==> src/rtl/demux_x16_pkg.sv <==
// Shared constants and FSM state type for the bit-select mux/demux path.
// The mux and demux sides import the same constants so their index widths match.
package demux_x16_pkg;

  localparam int unsigned DEF_WIDTH = 16;
  localparam int unsigned DEF_SEL_W = 4;

  typedef enum logic {
    COLLECT = 1'b0,
    FULL    = 1'b1
  } state_e;

endpackage

==> src/rtl/demux_x16_deser_if.sv <==
// Serial-in / parallel-out port bundle for demux_x16_deser.
// The bundle also carries the flush control and the current write index.
interface demux_x16_deser_if
  import demux_x16_pkg::*;
#(
  parameter int unsigned WIDTH = DEF_WIDTH,
  parameter int unsigned SEL_W = DEF_SEL_W
);

  logic             flush;
  logic             in_valid;
  logic             in_bit;
  logic             in_ready;
  logic             out_valid;
  logic             out_ready;
  logic [WIDTH-1:0] out_word;
  logic [SEL_W-1:0] idx;

  modport master (
    output flush, in_valid, in_bit, out_ready,
    input  in_ready, out_valid, out_word, idx
  );

  modport slave (
    input  flush, in_valid, in_bit, out_ready,
    output in_ready, out_valid, out_word, idx
  );

endinterface

==> src/rtl/bit_index_counter.sv <==
// Modulo-WIDTH bit position counter; wrap flags the increment leaving the last position.
// clr has priority over inc.
module bit_index_counter
  import demux_x16_pkg::*;
#(
  parameter int unsigned WIDTH = DEF_WIDTH,
  parameter int unsigned SEL_W = DEF_SEL_W
) (
  input  logic             clk,
  input  logic             rst_n,
  input  logic             inc,
  input  logic             clr,
  output logic [SEL_W-1:0] idx,
  output logic             wrap
);

  localparam logic [SEL_W-1:0] LAST = SEL_W'(WIDTH - 1);

  assign wrap = inc && !clr && (idx == LAST);

  always_ff @(posedge clk or negedge rst_n) begin
    if (!rst_n) begin
      idx <= '0;
    end else if (clr) begin
      idx <= '0;
    end else if (inc) begin
      idx <= (idx == LAST) ? '0 : idx + SEL_W'(1);
    end
  end

endmodule

==> src/rtl/demux_x16_deser.sv <==
// Bit-serial to WIDTH-bit parallel deserializer: bit k of the stream lands in out_word[k].
// The finished word is held in its own register and offered on a valid/ready port.
module demux_x16_deser
  import demux_x16_pkg::*;
#(
  parameter int unsigned WIDTH = DEF_WIDTH,
  parameter int unsigned SEL_W = DEF_SEL_W
) (
  input  logic                  clk,
  input  logic                  rst_n,
  demux_x16_deser_if.slave      bus
);

  state_e           state;
  state_e           state_nxt;
  logic [WIDTH-1:0] shreg;
  logic [WIDTH-1:0] word_c;
  logic [WIDTH-1:0] out_word_q;
  logic [SEL_W-1:0] idx;
  logic             accept;
  logic             wrap;
  logic             in_ready_c;
  logic             out_valid_c;

  // Flush wins over a bit offered in the same cycle.
  assign accept = bus.in_valid && in_ready_c && !bus.flush;

  bit_index_counter #(
    .WIDTH (WIDTH),
    .SEL_W (SEL_W)
  ) u_idx (
    .clk   (clk),
    .rst_n (rst_n),
    .inc   (accept),
    .clr   (bus.flush),
    .idx   (idx),
    .wrap  (wrap)
  );

  always_ff @(posedge clk or negedge rst_n) begin
    if (!rst_n) begin
      state <= COLLECT;
    end else begin
      state <= state_nxt;
    end
  end

  // A wrap can only happen in COLLECT; any handoff in FULL returns to COLLECT.
  always_comb begin
    state_nxt = state;
    case (state)
      COLLECT: if (wrap)          state_nxt = FULL;
      FULL:    if (bus.out_ready) state_nxt = COLLECT;
      default:                    state_nxt = COLLECT;
    endcase
  end

  always_comb begin
    in_ready_c  = 1'b1;
    out_valid_c = 1'b0;
    if (state == FULL) begin
      in_ready_c  = bus.out_ready;
      out_valid_c = 1'b1;
    end
  end

  // Partial word with the current bit dropped into its slot.
  always_comb begin
    word_c      = shreg;
    word_c[idx] = bus.in_bit;
  end

  always_ff @(posedge clk or negedge rst_n) begin
    if (!rst_n) begin
      shreg <= '0;
    end else if (bus.flush) begin
      shreg <= '0;
    end else if (accept) begin
      shreg <= wrap ? '0 : word_c;
    end
  end

  always_ff @(posedge clk or negedge rst_n) begin
    if (!rst_n) begin
      out_word_q <= '0;
    end else if (wrap) begin
      out_word_q <= word_c;
    end
  end

  assign bus.in_ready  = in_ready_c;
  assign bus.out_valid = out_valid_c;
  assign bus.out_word  = out_word_q;
  assign bus.idx       = idx;

endmodule

==> src/flat_wrapper.sv <==
// flat-port wrapper written by rule: the top's interface ports become plain ports
module demux_x16_deser_flat import demux_x16_pkg::*;
#(
  parameter int unsigned WIDTH = DEF_WIDTH,
  parameter int unsigned SEL_W = DEF_SEL_W
)
  (clk, rst_n, bus_flush, bus_in_valid, bus_in_bit, bus_out_ready, bus_in_ready, bus_out_valid, bus_out_word, bus_idx);
  demux_x16_deser_if #(.WIDTH(WIDTH), .SEL_W(SEL_W)) bus_i ();
  input  logic clk;
  input  logic rst_n;
  input wire logic [$bits(bus_i.flush)-1:0] bus_flush;
  input wire logic [$bits(bus_i.in_valid)-1:0] bus_in_valid;
  input wire logic [$bits(bus_i.in_bit)-1:0] bus_in_bit;
  input wire logic [$bits(bus_i.out_ready)-1:0] bus_out_ready;
  output wire logic [$bits(bus_i.in_ready)-1:0] bus_in_ready;
  output wire logic [$bits(bus_i.out_valid)-1:0] bus_out_valid;
  output wire logic [$bits(bus_i.out_word)-1:0] bus_out_word;
  output wire logic [$bits(bus_i.idx)-1:0] bus_idx;
  assign bus_i.flush = bus_flush;
  assign bus_i.in_valid = bus_in_valid;
  assign bus_i.in_bit = bus_in_bit;
  assign bus_i.out_ready = bus_out_ready;
  assign bus_in_ready = bus_i.in_ready;
  assign bus_out_valid = bus_i.out_valid;
  assign bus_out_word = bus_i.out_word;
  assign bus_idx = bus_i.idx;
  demux_x16_deser #(.WIDTH(WIDTH), .SEL_W(SEL_W)) u_core (.clk(clk), .rst_n(rst_n), .bus(bus_i));
endmodule
==> config.mk <==
export PLATFORM = ihp-sg13g2
export DESIGN_NAME = demux_x16_deser_flat
export DESIGN_NICKNAME = d
export VERILOG_FILES = /design/src/rtl/demux_x16_pkg.sv /design/src/rtl/demux_x16_deser_if.sv /design/src/rtl/bit_index_counter.sv /design/src/rtl/demux_x16_deser.sv /design/src/flat_wrapper.sv
export SDC_FILE = /design/constraint.sdc
export NUM_CORES = 1
export LEC_CHECK = 0
export ABC_CLOCK_PERIOD_IN_PS = 1200
export BUFFER_PORTS_ARGS = -buffer_cell sg13g2_buf_2
export CELL_PAD_IN_SITES_DETAIL_PLACEMENT = 2
export CELL_PAD_IN_SITES_GLOBAL_PLACEMENT = 2
export CORE_ASPECT_RATIO = 0.9
export CORE_UTILIZATION = 38
export CTS_BUF_LIST = sg13g2_buf_4 sg13g2_buf_8
export CTS_CLUSTER_DIAMETER = 30
export CTS_CLUSTER_SIZE = 5
export DETAILED_ROUTE_END_ITERATION = 8
export PLACE_DENSITY = 0.85
export REMOVE_ABC_BUFFERS = 1
export SYNTH_ARGS = -nofsm -noshare
export SYNTH_HDL_FRONTEND = slang
export SYNTH_SLANG_ARGS = --single-unit
==> constraint.sdc <==
create_clock -name clk -period 1.2 [get_ports clk]
set_input_delay 0.24 -clock clk [delete_from_list [all_inputs] [get_ports clk]]
set_output_delay 0.24 -clock clk [all_outputs]
set_load 0.1 [all_outputs]
Yosys cells after proc, flatten, opt, wreduce, memory -nomap -nowiden
Index checks and enable logic that the tools add are counted.

cells by class
  $add $sub $neg = 1
  magnitude comparators = 2
  equal/unequal tests = 1
  muxes and demuxes = 14
  bitwise logic cells = 1
  reductions and logical operators = 7

operator list
  operator             number
  $mux 16              3
  $bwmux 16            1
  $mux 4               3
  $logic_and 1x1->1    5
  $lt 4x5->1 const B   1
  $mux 1               5
  $add 4x1->4 const B  1
  $demux 1 s4          1
  $eq 4x4->1 const B   1
  $ge 4x1->1 const B   1
  $pmux 1 s2           1
  $reduce_bool 2->1    1
  $logic_not 1->1      1
  $not 1->1            1

word-level totals
  bits in registers = 37
  input bits = 6
  output and inout port bits = 22
  word-level logic and storage cells = 30

Logic depth before layout (Yosys ltp)
Gate-level depths: netlist of run 1.

  depth after elaboration = 8
  depth in mapped cells = 6
  depth with buffers taken out = 5

By module
From an unflattened synthesis of run 1, not the netlist that was laid out.

second synthesis, totals
  cell total of the unflattened synthesis = 186
  area total of the unflattened synthesis = 3,231.4 um2

modules (own cells, without submodules)
  module             instances  cells each  area an instance (um2)  sequential area each (um2)
  demux_x16_deser    1          169         2,904.9                 1,616.6
  bit_index_counter  1          17          326.6                   196.0

Worst setup path before layout of run 1
No wires, ideal clock.

  path kind = register -> register
  start point = register u_core.state
  end point = register u_core.shreg[10]
  arrival = 1.512 ns
  data required time = 1.077 ns
  slack = -0.436 ns
  stages on the path, launching flop included = 7
  period minus slack after synthesis = 1.636 ns
  cell sequence = dfrbpq_1 -> nor2b_1 -> inv_1 -> nand4_1 -> buf_1 -> buf_2 -> o21ai_1

on the way
  word-level cells in the longest chain between the ends = 8
  elaborated cells on any way between the ends = 9

RTL lines
  what                              line                     source
  from (decl)                       demux_x16_deser.sv:14    state_e state;
  from (signal assigned)            demux_x16_deser.sv:44    state <= state_nxt;
  $mux 1 *                          demux_x16_deser.sv:61    if (state == FULL) begin
  via bus_in_ready                  flat_wrapper.sv:15       output wire logic [$bits(bus_i.in_ready)-1:0] bus_in_ready;
  $logic_and 1x1->1 * (2 in a row)  demux_x16_deser.sv:26    assign accept = bus.in_valid && in_ready_c && !bus.flush;
  $logic_and 1x1->1 (2 in a row)    bit_index_counter.sv:19  assign wrap = inc && !clr && (idx == LAST);
  $mux 16                           demux_x16_deser.sv:79    shreg <= wrap ? '0 : word_c;
  $mux 16                           demux_x16_deser.sv:78    end else if (accept) begin
  $mux 16                           demux_x16_deser.sv:76    end else if (bus.flush) begin
  to (signal assigned)              demux_x16_deser.sv:79
  to (decl)                         demux_x16_deser.sv:16    logic [WIDTH-1:0] shreg;

Mark *: on every way through the listed nets, which the timed path passes. The rest lies on a longest branch. The select of a mux whose other input is x is not followed.
A chain may end at the register's enable or synchronous reset.

Final worst setup path of run 1
  start point = register u_core.u_idx.idx[1]
  end point = output port bus_idx[1]

RTL lines
  what                    line                     source
  from (decl)             bit_index_counter.sv:13  output logic [SEL_W-1:0] idx,
  from (signal assigned)  bit_index_counter.sv:27  idx <= (idx == LAST) ? '0 : idx + SEL_W'(1);
  to (decl)               flat_wrapper.sv:18       output wire logic [$bits(bus_i.idx)-1:0] bus_idx;

No word-level cell between the ends.

==> results of run 1 <==
[Yosys cell counts (all sizes together)]
library cell   n
a21o           2
a21oi         29
and2           1
and3          11
and4           3
buf           11
dfrbpq        36
inv            4
mux2           3
nand2         25
nand3          5
nand4          3
nor2          21
nor2b          6
nor4           2
o21ai         14
xnor2          1
xor2           3
[final timing paths]
check	start	end	depth (start not counted)	slack, ps
max in group asynchronous	rst_n	u_core.u_idx.idx[3]$_DFFE_PN0P_	2	630
hold / removal	bus_flush	u_core.u_idx.idx[1]$_DFFE_PN0P_	2	200
min in group asynchronous	rst_n	u_core.shreg[1]$_DFFE_PN0P_	1	260
setup reg to reg	u_core.u_idx.idx[2]$_DFFE_PN0P_	u_core.bus.out_word[8]$_DFFE_PN0P_	7	70
hold reg to reg	u_core.shreg[9]$_DFFE_PN0P_	u_core.shreg[9]$_DFFE_PN0P_	2	290
setup / recovery	u_core.u_idx.idx[1]$_DFFE_PN0P_	bus_idx[1]	3	70
[state kept, by name (all words and copies together) (netlist names)]
register / count
u_core.u_idx.idx: 4
u_core.state: 1
u_core.shreg: 15
u_core.bus.out_word: 16
[stage by stage]
stage / cell area [µm²] / TNS [ps]
after global routing: 3770 / -409
after detailed placement: 3470 / -481
final: 3770 / 0
after CTS: 3640 / 0
after floorplan: 3010 / -21440
after global placement: 3470 / 0
[per-layer routing]
| metal | track usage (%) | vias up | wire (µm) |
|---|---|---|---|
| Metal2 | 17.4 | 706 | 4090 |
| Metal4 | 0.313 | 0 | 107 |
| Metal5 | 0 | - | 0 |
| Metal1 | - | 781 | - |
| Metal3 | 9.20 | 21 | 2880 |
[worst max-delay path, stage by stage, from the launching register on]
cell	delay [ps]
dfrbpq_2	200
buf_1	100
buf_1	120
buf_2	240
[final cells by class]
type,count,share of cell area (%)
Timing Repair Buffer,67,15.6
Multi-Input combinational cell,129,32.8
Clock inverter,4,0.577
Sequential cell,36,46.9
Clock buffer,9,3.46
Inverter,4,0.625
[kinds of logic after synthesis]
family | after synthesis | synth area share, %
AND/OR/NAND/NOR | 77 | 22.3
buffers and inverters | 15 | 3.57
XOR/XNOR | 4 | 1.87
AO/OA/AOI/OAI | 45 | 13.6
flip-flops | 36 | 56.9
multiplexers | 3 | 1.76
[power groups by stage]
stage          combinational [mW]  sequential, mW  clock, mW
2_1_floorplan              0.0560            1.80          0
3_3_place_gp                0.247            1.69          0
3_5_place_dp                0.255            1.70          0
4_1_cts                     0.256            1.68      0.585
5_1_grt                     0.285            1.68      0.636
6_report                    0.266            1.68      0.574
[timing repair]
item | CTS | global route
hold endpoints to repair | 0 | 0
setup buffers | 1 | 12
endpoints found under the setup margin | 13 | 26
hold buffers | 0 | 0
gates resized for setup | 3 | 14
pin swaps | 1 | 1
==> impl_results.md, run 1 <==
- Die area: about 16,000 µm²
- Worst Path Required: between 900 and 1000 ps
- Vias in the first global route: approximately 1,600
- Area of the multi-input gates: 1240 µm²
- Final setup vio count: 0
- Max-fanout violation count: 0
- Final GP Congestion: 0.478
- Slew @ Worst Pin: just under 300 ps
- Comb power frac: about a tenth
- Grt ovf: 0
- Commonest non-fill, non-tap cell in the layout: buf_2
- N_diodes: 0
- Cell area after synthesis: around 3100 µm²
- 1st-pass router iterations: 4
- Boundary Pins: 28
- Critical path class: register to primary output
- FF+latch count, synth: 36
- Reg clk slew, reported paths: approximately 40 ps
- YS warnings: 1
- Final-report max-slew violation count: 0
- Layout Nets: 253
- Mean Syn Cell Area: ~17 µm²
- Power density cells: between 600 and 700 nW/µm²
- Clk Latency, worst-skew pair: approximately 230 ps
- Sw Share: 20.0%
- Pwr Total: ~2.5 mW
- Hold WS: 196 ps
- Clock Power Share: 22.8%
- PnR worst setup slack: just under 70 ps
- Worst Path Max Fanout: 4
- Die Y: around 120 µm
- Worst Hold Class: input pin to register
- Crit end category: primary output
- DR iter-0 viols: slightly below 70
- Post-synth top area share: around 57%
- Die Span X: 130 µm
- Gr usage total: under 10%
- Num CTS Buffers: 9
- Final-report hold violation count: 0
- Post-layout util: a little under half
- Seq pwr share: 66.6%
- Htree depth: 3
- Peak VDD IR: roughly 10,000 µV
- Syn Inst Count: 180
- Internal power: ~2 mW
- Sequential fraction of the synthesis area: 56.9%
- Initial Utilization: 39.4%
- Fin crit period: roughly 1100 ps
- FMAX: 0.884 GHz
- CORE AREA: 7860 µm²
- CTS tree: done
- WL/cell: ~28 µm
- Vias per cell: 6.06
- Max_cap viols: 0
- Pleak: between 200 and 300 nW
- Proportion of layout cells with a drive suffix above 1: between 20% and 30%
- Crit path arrival time: roughly 890 ps
- Final Instance Count excl. Fillers: about 250
- Final clock skew: around 5 ps
- Maximum buffer depth of the clock tree: 2
- Switching power: approximately 0.50 mW
- DRC errors left: 0
- Rel. slew slack: around 90%
- Most frequent cells in the layout: 36 x buf_2, 33 x dfrbpq_1, 27 x a21oi_1, 27 x buf_1, 25 x nand2_1
- Via count: 1,508
- DPL Wire Length: about 5.2 mm
- Post-Place Cells: approximately 220
- Crit share post-route: a little over nine tenths
- Antenna violations before repair: 0
- First-pass GRT wire length: between 10 and 15 mm
- Status: finished, final reports clean
- Antenna-violating nets left: 0
- Site Rows: 22
- I/O Buffers: 27
- Area Growth Syn to Fin: 21.7%
- Synth area leaders: dfrbpq_1 57%, a21oi_1 8.2%, nand2_1 5.9%
- CTS root buf: buf_4
- Distinct cells, synth: 21
- Sequential cell area: between 1500 and 2000 µm²
- Final wirelength: between 7 and 8 mm
- Setup Slack @ Placement: -83.7 ps
- Largest net degree at the start of global routing: 9
- # fillers: approximately 510
- # Taps: 0
- TritonCTS Sinks: 36
- Largest area contributor in the netlist: dfrbpq_1
- CP startpoint kind: register
Power figures use the tool's default switching activity.
==> run 2, diff against run 1 <==
--- a/config.mk
+++ b/config.mk
@@ -16,6 +16,7 @@
 export CTS_CLUSTER_SIZE = 5
 export DETAILED_ROUTE_END_ITERATION = 8
 export PLACE_DENSITY = 0.85
+export RECOVER_POWER = 100
 export REMOVE_ABC_BUFFERS = 1
 export SYNTH_ARGS = -nofsm -noshare
 export SYNTH_HDL_FRONTEND = slang
==> run 2 against run 1 <==
Cell area down 0.87%. Non-clock buffer count is the same. Final cell count did not move. Clock power about the same. Register-to-register slack hardly changed. Via count is 0.80% higher. Global-route usage unchanged. Total power is 0.36% lower. Core utilization fell by 0.42 points. Critical path depth is 4 higher. Sequential power is essentially flat. Highest routed layer unchanged. Setup slack worse by 5.8 ps.
==> impl_results.md, run 2 (synthesis gave the netlist of run 1 again) <==
- Maximum buffer depth of the clock tree: 2 (unchanged)
- Final GP Congestion: 0.478 (unchanged)
- Reg2reg end: u_core.bus.out_word[8]$_DFFE_PN0P_
- # fillers: 525 (+2.5%)
- 1st-pass router iterations: 4 (unchanged)
- CP startpoint kind: register
- Worst path slowest cell: dfrbpq_2
- R2R Setup Slk: 60 ps (about the same)
- Post-Place Cells: 223 (unchanged)
- Final clock skew: 5.00 ps (+0.00847 ps)
- Cts hold-fix bufs: 0 (unchanged)
- Depth of the most critical reg-to-reg path: 7 (unchanged)
- Hold WS: 194 ps (-1.74 ps)
- DR iter-0 viols: 67 (-1.5%)
- Hold Crit Start: bus_flush
- Hold path endpoint: u_core.u_idx.idx[0]$_DFFE_PN0P_
- Max_cap viols: 0 (unchanged)
- # Taps: 0 (unchanged)
- Vias per cell: 6.10 (+0.80%)
- CTS tree: done
- Critical path class: register to register
- Final setup vio count: 0 (unchanged)
- FMAX: 0.879 GHz (-0.51%)
- Final Instance Count excl. Fillers: 249 (unchanged)
- Boundary Pins: 28 (unchanged)
- Peak VDD IR: 9990 µV (-0.10%)
- Worst Path Max Fanout: 8 (+4)
- Final-report hold violation count: 0 (unchanged)
- Max FFs per register: 16 (unchanged)
- Clk Latency, worst-skew pair: 230 ps (about the same)
- Pwr Total: 2.51 mW (-0.36%)
- Sequential cell area: 1770 µm² (unchanged)
- TritonCTS Sinks: 36 (unchanged)
- Fin crit period: 1140 ps (+5.79 ps)
- Grt ovf: 0 (unchanged)
- Crit share post-route: 94.8% (+0.48 points)
- Cells on Worst Hold Path: 2 (unchanged)
- Crit path arrival time: 1240 ps (+350 ps)
- Layout Nets: 253 (unchanged)
- Area of the multi-input gates: 1240 µm² (unchanged)
- Commonest non-fill, non-tap cell in the layout: buf_1
- Dpl cell area: 3470 µm² (unchanged)
- Antenna-violating nets left: 0 (unchanged)
- Num CTS Buffers: 9 (unchanged)
- CTS root buf: buf_4
- Vias in the first global route: 1,615 (unchanged)
- Worst Hold Class: input pin to register
- Most common cell on crit path: buf_2
- Die area: 15,700 µm² (unchanged)
- CP peak stage delay: 200 ps (-40 ps)
- Max-fanout violation count: 0 (unchanged)
- CORE AREA: 7860 µm² (unchanged)
- Crit path buf inv count: 3 (unchanged)
- Initial Utilization: 39.4% (unchanged)
- Final-report max-slew violation count: 0 (unchanged)
- Crit end category: register
- Status: finished, final reports clean
- Proportion of layout cells with a drive suffix above 1: 16.1% (-7.2 points)
- N_diodes: 0 (unchanged)
- Site Rows: 22 (unchanged)
- Gr usage total: 6.39% (unchanged)
- Cell family with most CP delay: buffers and inverters
- Antenna violations before repair: 0 (unchanged)
- Area Growth Syn to Fin: 20.7%
- Pleak: 268 nW (-0.40%)
- Via count: 1,520 (+0.80%)
- Rel. slew slack: 83.2% (-5.0 points)
- First-pass GRT wire length: 11.0 mm (unchanged)
- Power density cells: 670 nW/µm² (+0.51%)
- RR Startpoint: u_core.u_idx.idx[2]$_DFFE_PN0P_
- Fin area: 3740 µm² (-0.87%)
- Final wirelength: 7.07 mm (about the same)
- Htree depth: 3 (unchanged)
- I/O Buffers: 27 (unchanged)
- Largest net degree at the start of global routing: 9 (unchanged)
- DPL Wire Length: 5.17 mm (unchanged)
- Slew @ Worst Pin: 422 ps (+126 ps)
- Crit-path cells: buf_2, buf_2, nor2b_1, buf_2, nand2_1, a21oi_1, a21oi_1
- Die Y: 121 µm (unchanged)
- Reg clk slew, reported paths: 40 ps (about the same)
- Worst Path Required: 1300 ps (+340 ps)
- WL/cell: 28.4 µm (about the same)
- Most frequent cells in the layout: 45 x buf_1, 33 x dfrbpq_1, 27 x a21oi_1
- Die Span X: 130 µm (unchanged)
- DRC errors left: 0 (unchanged)
run 2: cell count changes in the layout (fill, tap and decap cells not counted):
cell / previous run / this run
buf_1: 27 / 45
buf_2: 36 / 18
run 2: what timing repair did:
action                                  CTS  global route
endpoints found under the setup margin   13            26
setup buffers                             1            12
gates resized for setup                   3            14
hold endpoints to repair                  0             0
pin swaps                                 1             1
run 2: how the worst max path moves through the flow:
stage | start | slack [ps] | cells past startpoint | to
after floorplan | u_core.u_idx.idx[2]$_DFFE_PN0P_ | -700 | 3 | u_core.bus.out_word[0]$_DFFE_PN0P_
after global placement | u_core.u_idx.idx[2]$_DFFE_PN0P_ | 20 | 6 | u_core.bus.out_word[8]$_DFFE_PN0P_
after detailed placement | u_core.u_idx.idx[2]$_DFFE_PN0P_ | -80 | 6 | u_core.bus.out_word[14]$_DFFE_PN0P_
after CTS | u_core.u_idx.idx[2]$_DFFE_PN0P_ | 5 | 7 | u_core.bus.out_word[14]$_DFFE_PN0P_
after global routing | u_core.u_idx.idx[2]$_DFFE_PN0P_ | -40 | 7 | u_core.bus.out_word[8]$_DFFE_PN0P_
final | u_core.u_idx.idx[2]$_DFFE_PN0P_ | 60 | 7 | u_core.bus.out_word[8]$_DFFE_PN0P_
run 2: worst reg2reg max path, stage by stage, from the launching register on:
cell and delay [ps]:
dfrbpq_2 200, buf_2 100, buf_2 120, nor2b_1 100, buf_2 160, nand2_1 90, a21oi_1 140, a21oi_1 90
run 2: metal layers:
metal | wire [µm] | vias up | global-route usage (%)
Metal1 | - | 784 | -
Metal4 | 93 | 0 | 0.313
Metal3 | 2880 | 17 | 9.20
Metal2 | 4100 | 719 | 17.4
Metal5 | 0 | - | 0
run 2: metrics by stage:
step	worst slack, ps	utilization (%)	setup TNS (ps)
final	62.9	47.6	0
after global routing	-42.0	47.6	-409
after CTS	5.05	46.3	0
after detailed placement	-83.7	44.1	-481
after global placement	19.6	44.1	0
after floorplan	-703	-	-21440
run 2: layout make-up:
class | count | share of cell area, %
clock buffers | 9 | 3.49
inverters | 4 | 0.631
repair buffers | 67 | 14.9
clock inverters | 4 | 0.582
multi-input cells | 129 | 33.1
flip-flops and latches | 36 | 47.3
run 2: where the power goes:
| part | internal, mW | total, mW | switching [mW] |
|---|---|---|---|
| logic | 0.0586 | 0.259 | 0.201 |
| clock network | 0.285 | 0.572 | 0.287 |
| registers | 1.66 | 1.68 | 0.0125 |
| total | 2.01 | 2.51 | 0.500 |
==> run 3, diff against run 2 <==
--- a/config.mk
+++ b/config.mk
@@ -15,6 +15,7 @@
 export CTS_CLUSTER_DIAMETER = 30
 export CTS_CLUSTER_SIZE = 5
 export DETAILED_ROUTE_END_ITERATION = 8
+export GPL_TIMING_DRIVEN = 0
 export PLACE_DENSITY = 0.85
 export RECOVER_POWER = 100
 export REMOVE_ABC_BUFFERS = 1
==> run 3 against run 2 <==
Total power increased by 0.19%. Cell area shrank 1.2%. Critical path depth decreased by 1. Via count is 4.3% lower. Largest power group unchanged. Register-to-register slack worse by 30 ps. Count of clock-buffer cells in the layout unchanged. Largest cell class unchanged. Global-route usage rose by 0.22 points. Maximum frequency shrank 2.7%. Core utilization fell by 0.58 points. Highest routed layer unchanged. Sequential power hardly changed. Wire length grew 0.51%. Sequential share of layout area is 0.63 points higher.
==> impl_results.md, run 3 (synthesis gave the netlist of run 1 again) <==
- Clk Latency, worst-skew pair: 230 ps (about the same)
- CP startpoint kind: register
- CP peak stage delay: 210 ps (about the same)
- Layout Nets: 237 (-6.3%)
- Grt ovf: 0 (unchanged)
- Largest net degree at the start of global routing: 9 (unchanged)
- Site Rows: 22 (unchanged)
- Rel. slew slack: 83.0% (-0.13 points)
- Final setup vio count: 0 (unchanged)
- Power density cells: 680 nW/µm² (+1.4%)
- Maximum buffer depth of the clock tree: 2 (unchanged)
- Boundary Pins: 28 (unchanged)
- N_diodes: 0 (unchanged)
- Antenna violations before repair: 0 (unchanged)
- Die area: 15,700 µm² (unchanged)
- Slew @ Worst Pin: 425 ps (+3.30 ps)
- Max-fanout violation count: 0 (unchanged)
- DPL Wire Length: 5.18 mm (+0.17%)
- Critical path class: register to register
- Final clock skew: 5.98 ps (+0.982 ps)
- Max_cap viols: 0 (unchanged)
- First-pass GRT wire length: 11.0 mm (+0.72%)
- Final-report hold violation count: 0 (unchanged)
- TritonCTS Sinks: 36 (unchanged)
- Via count: 1,455 (-4.3%)
- Pwr Total: 2.51 mW (+0.19%)
- Proportion of layout cells with a drive suffix above 1: 17.2% (+1.1 points)
- Antenna-violating nets left: 0 (unchanged)
- Initial Utilization: 39.4% (unchanged)
- Commonest non-fill, non-tap cell in the layout: dfrbpq_1
- Crit share post-route: 97.4% (+2.6 points)
- FMAX: 0.856 GHz (-2.7%)
- I/O Buffers: 27 (unchanged)
- TNS Setup: 0 ps (unchanged)
- Post-layout util: 47.0% (-0.58 points)
- Vias per cell: 6.24 (+2.3%)
- DR iter-0 viols: 84 (+25%)
- Crit path arrival time: 1280 ps (+40 ps)
- Metal4 routed WL: 72 µm (-23%)
- # Taps: 0 (unchanged)
- Peak VDD IR: 7120 µV (-29%)
- Fin crit period: 1170 ps (+31.7 ps)
- Most common cell on crit path: buf_8
- # fillers: 507 (-3.4%)
- Final GP Congestion: 0.472 (-1.1%)
- CORE AREA: 7860 µm² (unchanged)
- Area of the multi-input gates: 1240 µm² (-0.15%)
- Gr usage total: 6.62% (+0.22 points)
- Max FFs per register: 16 (unchanged)
- Most frequent cells in the layout: 32 x dfrbpq_1, 30 x buf_1, 28 x a21oi_1
- Final wirelength: 7.11 mm (+0.51%)
- Htree depth: 3 (unchanged)
- Area Growth Syn to Fin: 19.2%
- Crit-path cells: buf_8, nand4_1, nor4_2, buf_8, buf_8, mux2_1
- R2R Setup Slk: 30 ps (-30 ps)
- Status: finished, final reports clean
- Worst path slowest cell: nor4_2
- 1st-pass router iterations: 4 (unchanged)
- Worst Hold Class: input pin to register
- WL Metal3: 2.80 mm (-2.9%)
- Vias in the first global route: 1,602 (-0.80%)
- CTS tree: done
- WL/cell: 30.5 µm (+7.4%)
- Worst Path Required: 1310 ps (about the same)
- Reg clk slew, reported paths: 40 ps (about the same)
- DRC errors left: 0 (unchanged)
- Pleak: 276 nW (+3.1%)
- CTS root buf: buf_4
- Die Y: 121 µm (unchanged)
- Final-report max-slew violation count: 0 (unchanged)
- Hold WS: 197 ps (+2.63 ps)
- Sequential cell area: 1770 µm² (+0.10%)
- Crit end category: register
- Worst Path Max Fanout: 8 (unchanged)
- Cts hold-fix bufs: 0 (unchanged)
- Num CTS Buffers: 9 (unchanged)
- Metal2 WL: 4.24 mm (+3.4%)
- Die Span X: 130 µm (unchanged)
[run 3: changes by cell type in the layout (fill, tap and decap cells not counted), sizes merged]
cell,before,now
buf,76,60
[run 3: timing repair]
| action | in CTS | in global routing |
|---|---|---|
| gates cloned | 0 | 0 |
| endpoints found under the hold margin | 0 | 0 |
| setup buffers | 1 | 3 |
| pin swaps | 0 | 3 |
| endpoints found under the setup margin | 34 | 33 |
| resized for setup | 12 | 21 |
[run 3: worst paths after layout]
path                                                      start                             endpoint  depth (start not counted)
worst max-delay path            u_core.u_idx.idx[0]$_DFFE_PN0P_   u_core.bus.out_word[0]$_DFFE_PN0P_                          6
worst min-delay path                                  bus_flush      u_core.u_idx.idx[0]$_DFFE_PN0P_                          2
worst max register to register  u_core.u_idx.idx[0]$_DFFE_PN0P_   u_core.bus.out_word[0]$_DFFE_PN0P_                          6
worst min register to register     u_core.shreg[11]$_DFFE_PN0P_         u_core.shreg[11]$_DFFE_PN0P_                          2
max in group asynchronous                                 rst_n  u_core.bus.out_word[12]$_DFFE_PN0P_                          4
min in group asynchronous                                 rst_n          u_core.shreg[9]$_DFFE_PN0P_                          2
[run 3: metal layers]
metal / GRT usage [%] / part of all wire (%)
Metal2: 18.3 / 60
Metal4: 0.156 / 1.0
Metal5: 0 / 0
Metal3: 9.42 / 39
[run 3: report_power, final]
group          switching [mW]  internal, mW
clock network           0.292         0.285
registers              0.0153          1.66
logic                   0.197        0.0588
total                   0.504          2.01
[run 3: final cells by class]
| cell class | count | share of cell area [%] |
|---|---|---|
| clock buffer | 9 | 3.54 |
| clock inverter | 4 | 0.589 |
| inverter | 4 | 0.639 |
| multi-input combinational | 129 | 33.4 |
| sequential | 36 | 47.9 |
| timing repair buffer | 51 | 13.9 |
[run 3: worst max-delay path: cells and delay by family, from the launching register on]
family / cells / cell delay (ps)
AND/OR/NAND/NOR: 2 / 400
multiplexers: 1 / 160
buffers and inverters: 3 / 290
flip-flops: 1 / 200
[run 3: through the flow]
stage / std cells / worst slack, ps / cell area, µm²
after floorplan: 169 / -703 / 3010
after global placement: 196 / -765 / 3260
after detailed placement: 218 / -333 / 3410
after CTS: 231 / -44.9 / 3600
after global routing: 233 / -34.0 / 3690
final: 233 / 31.2 / 3690
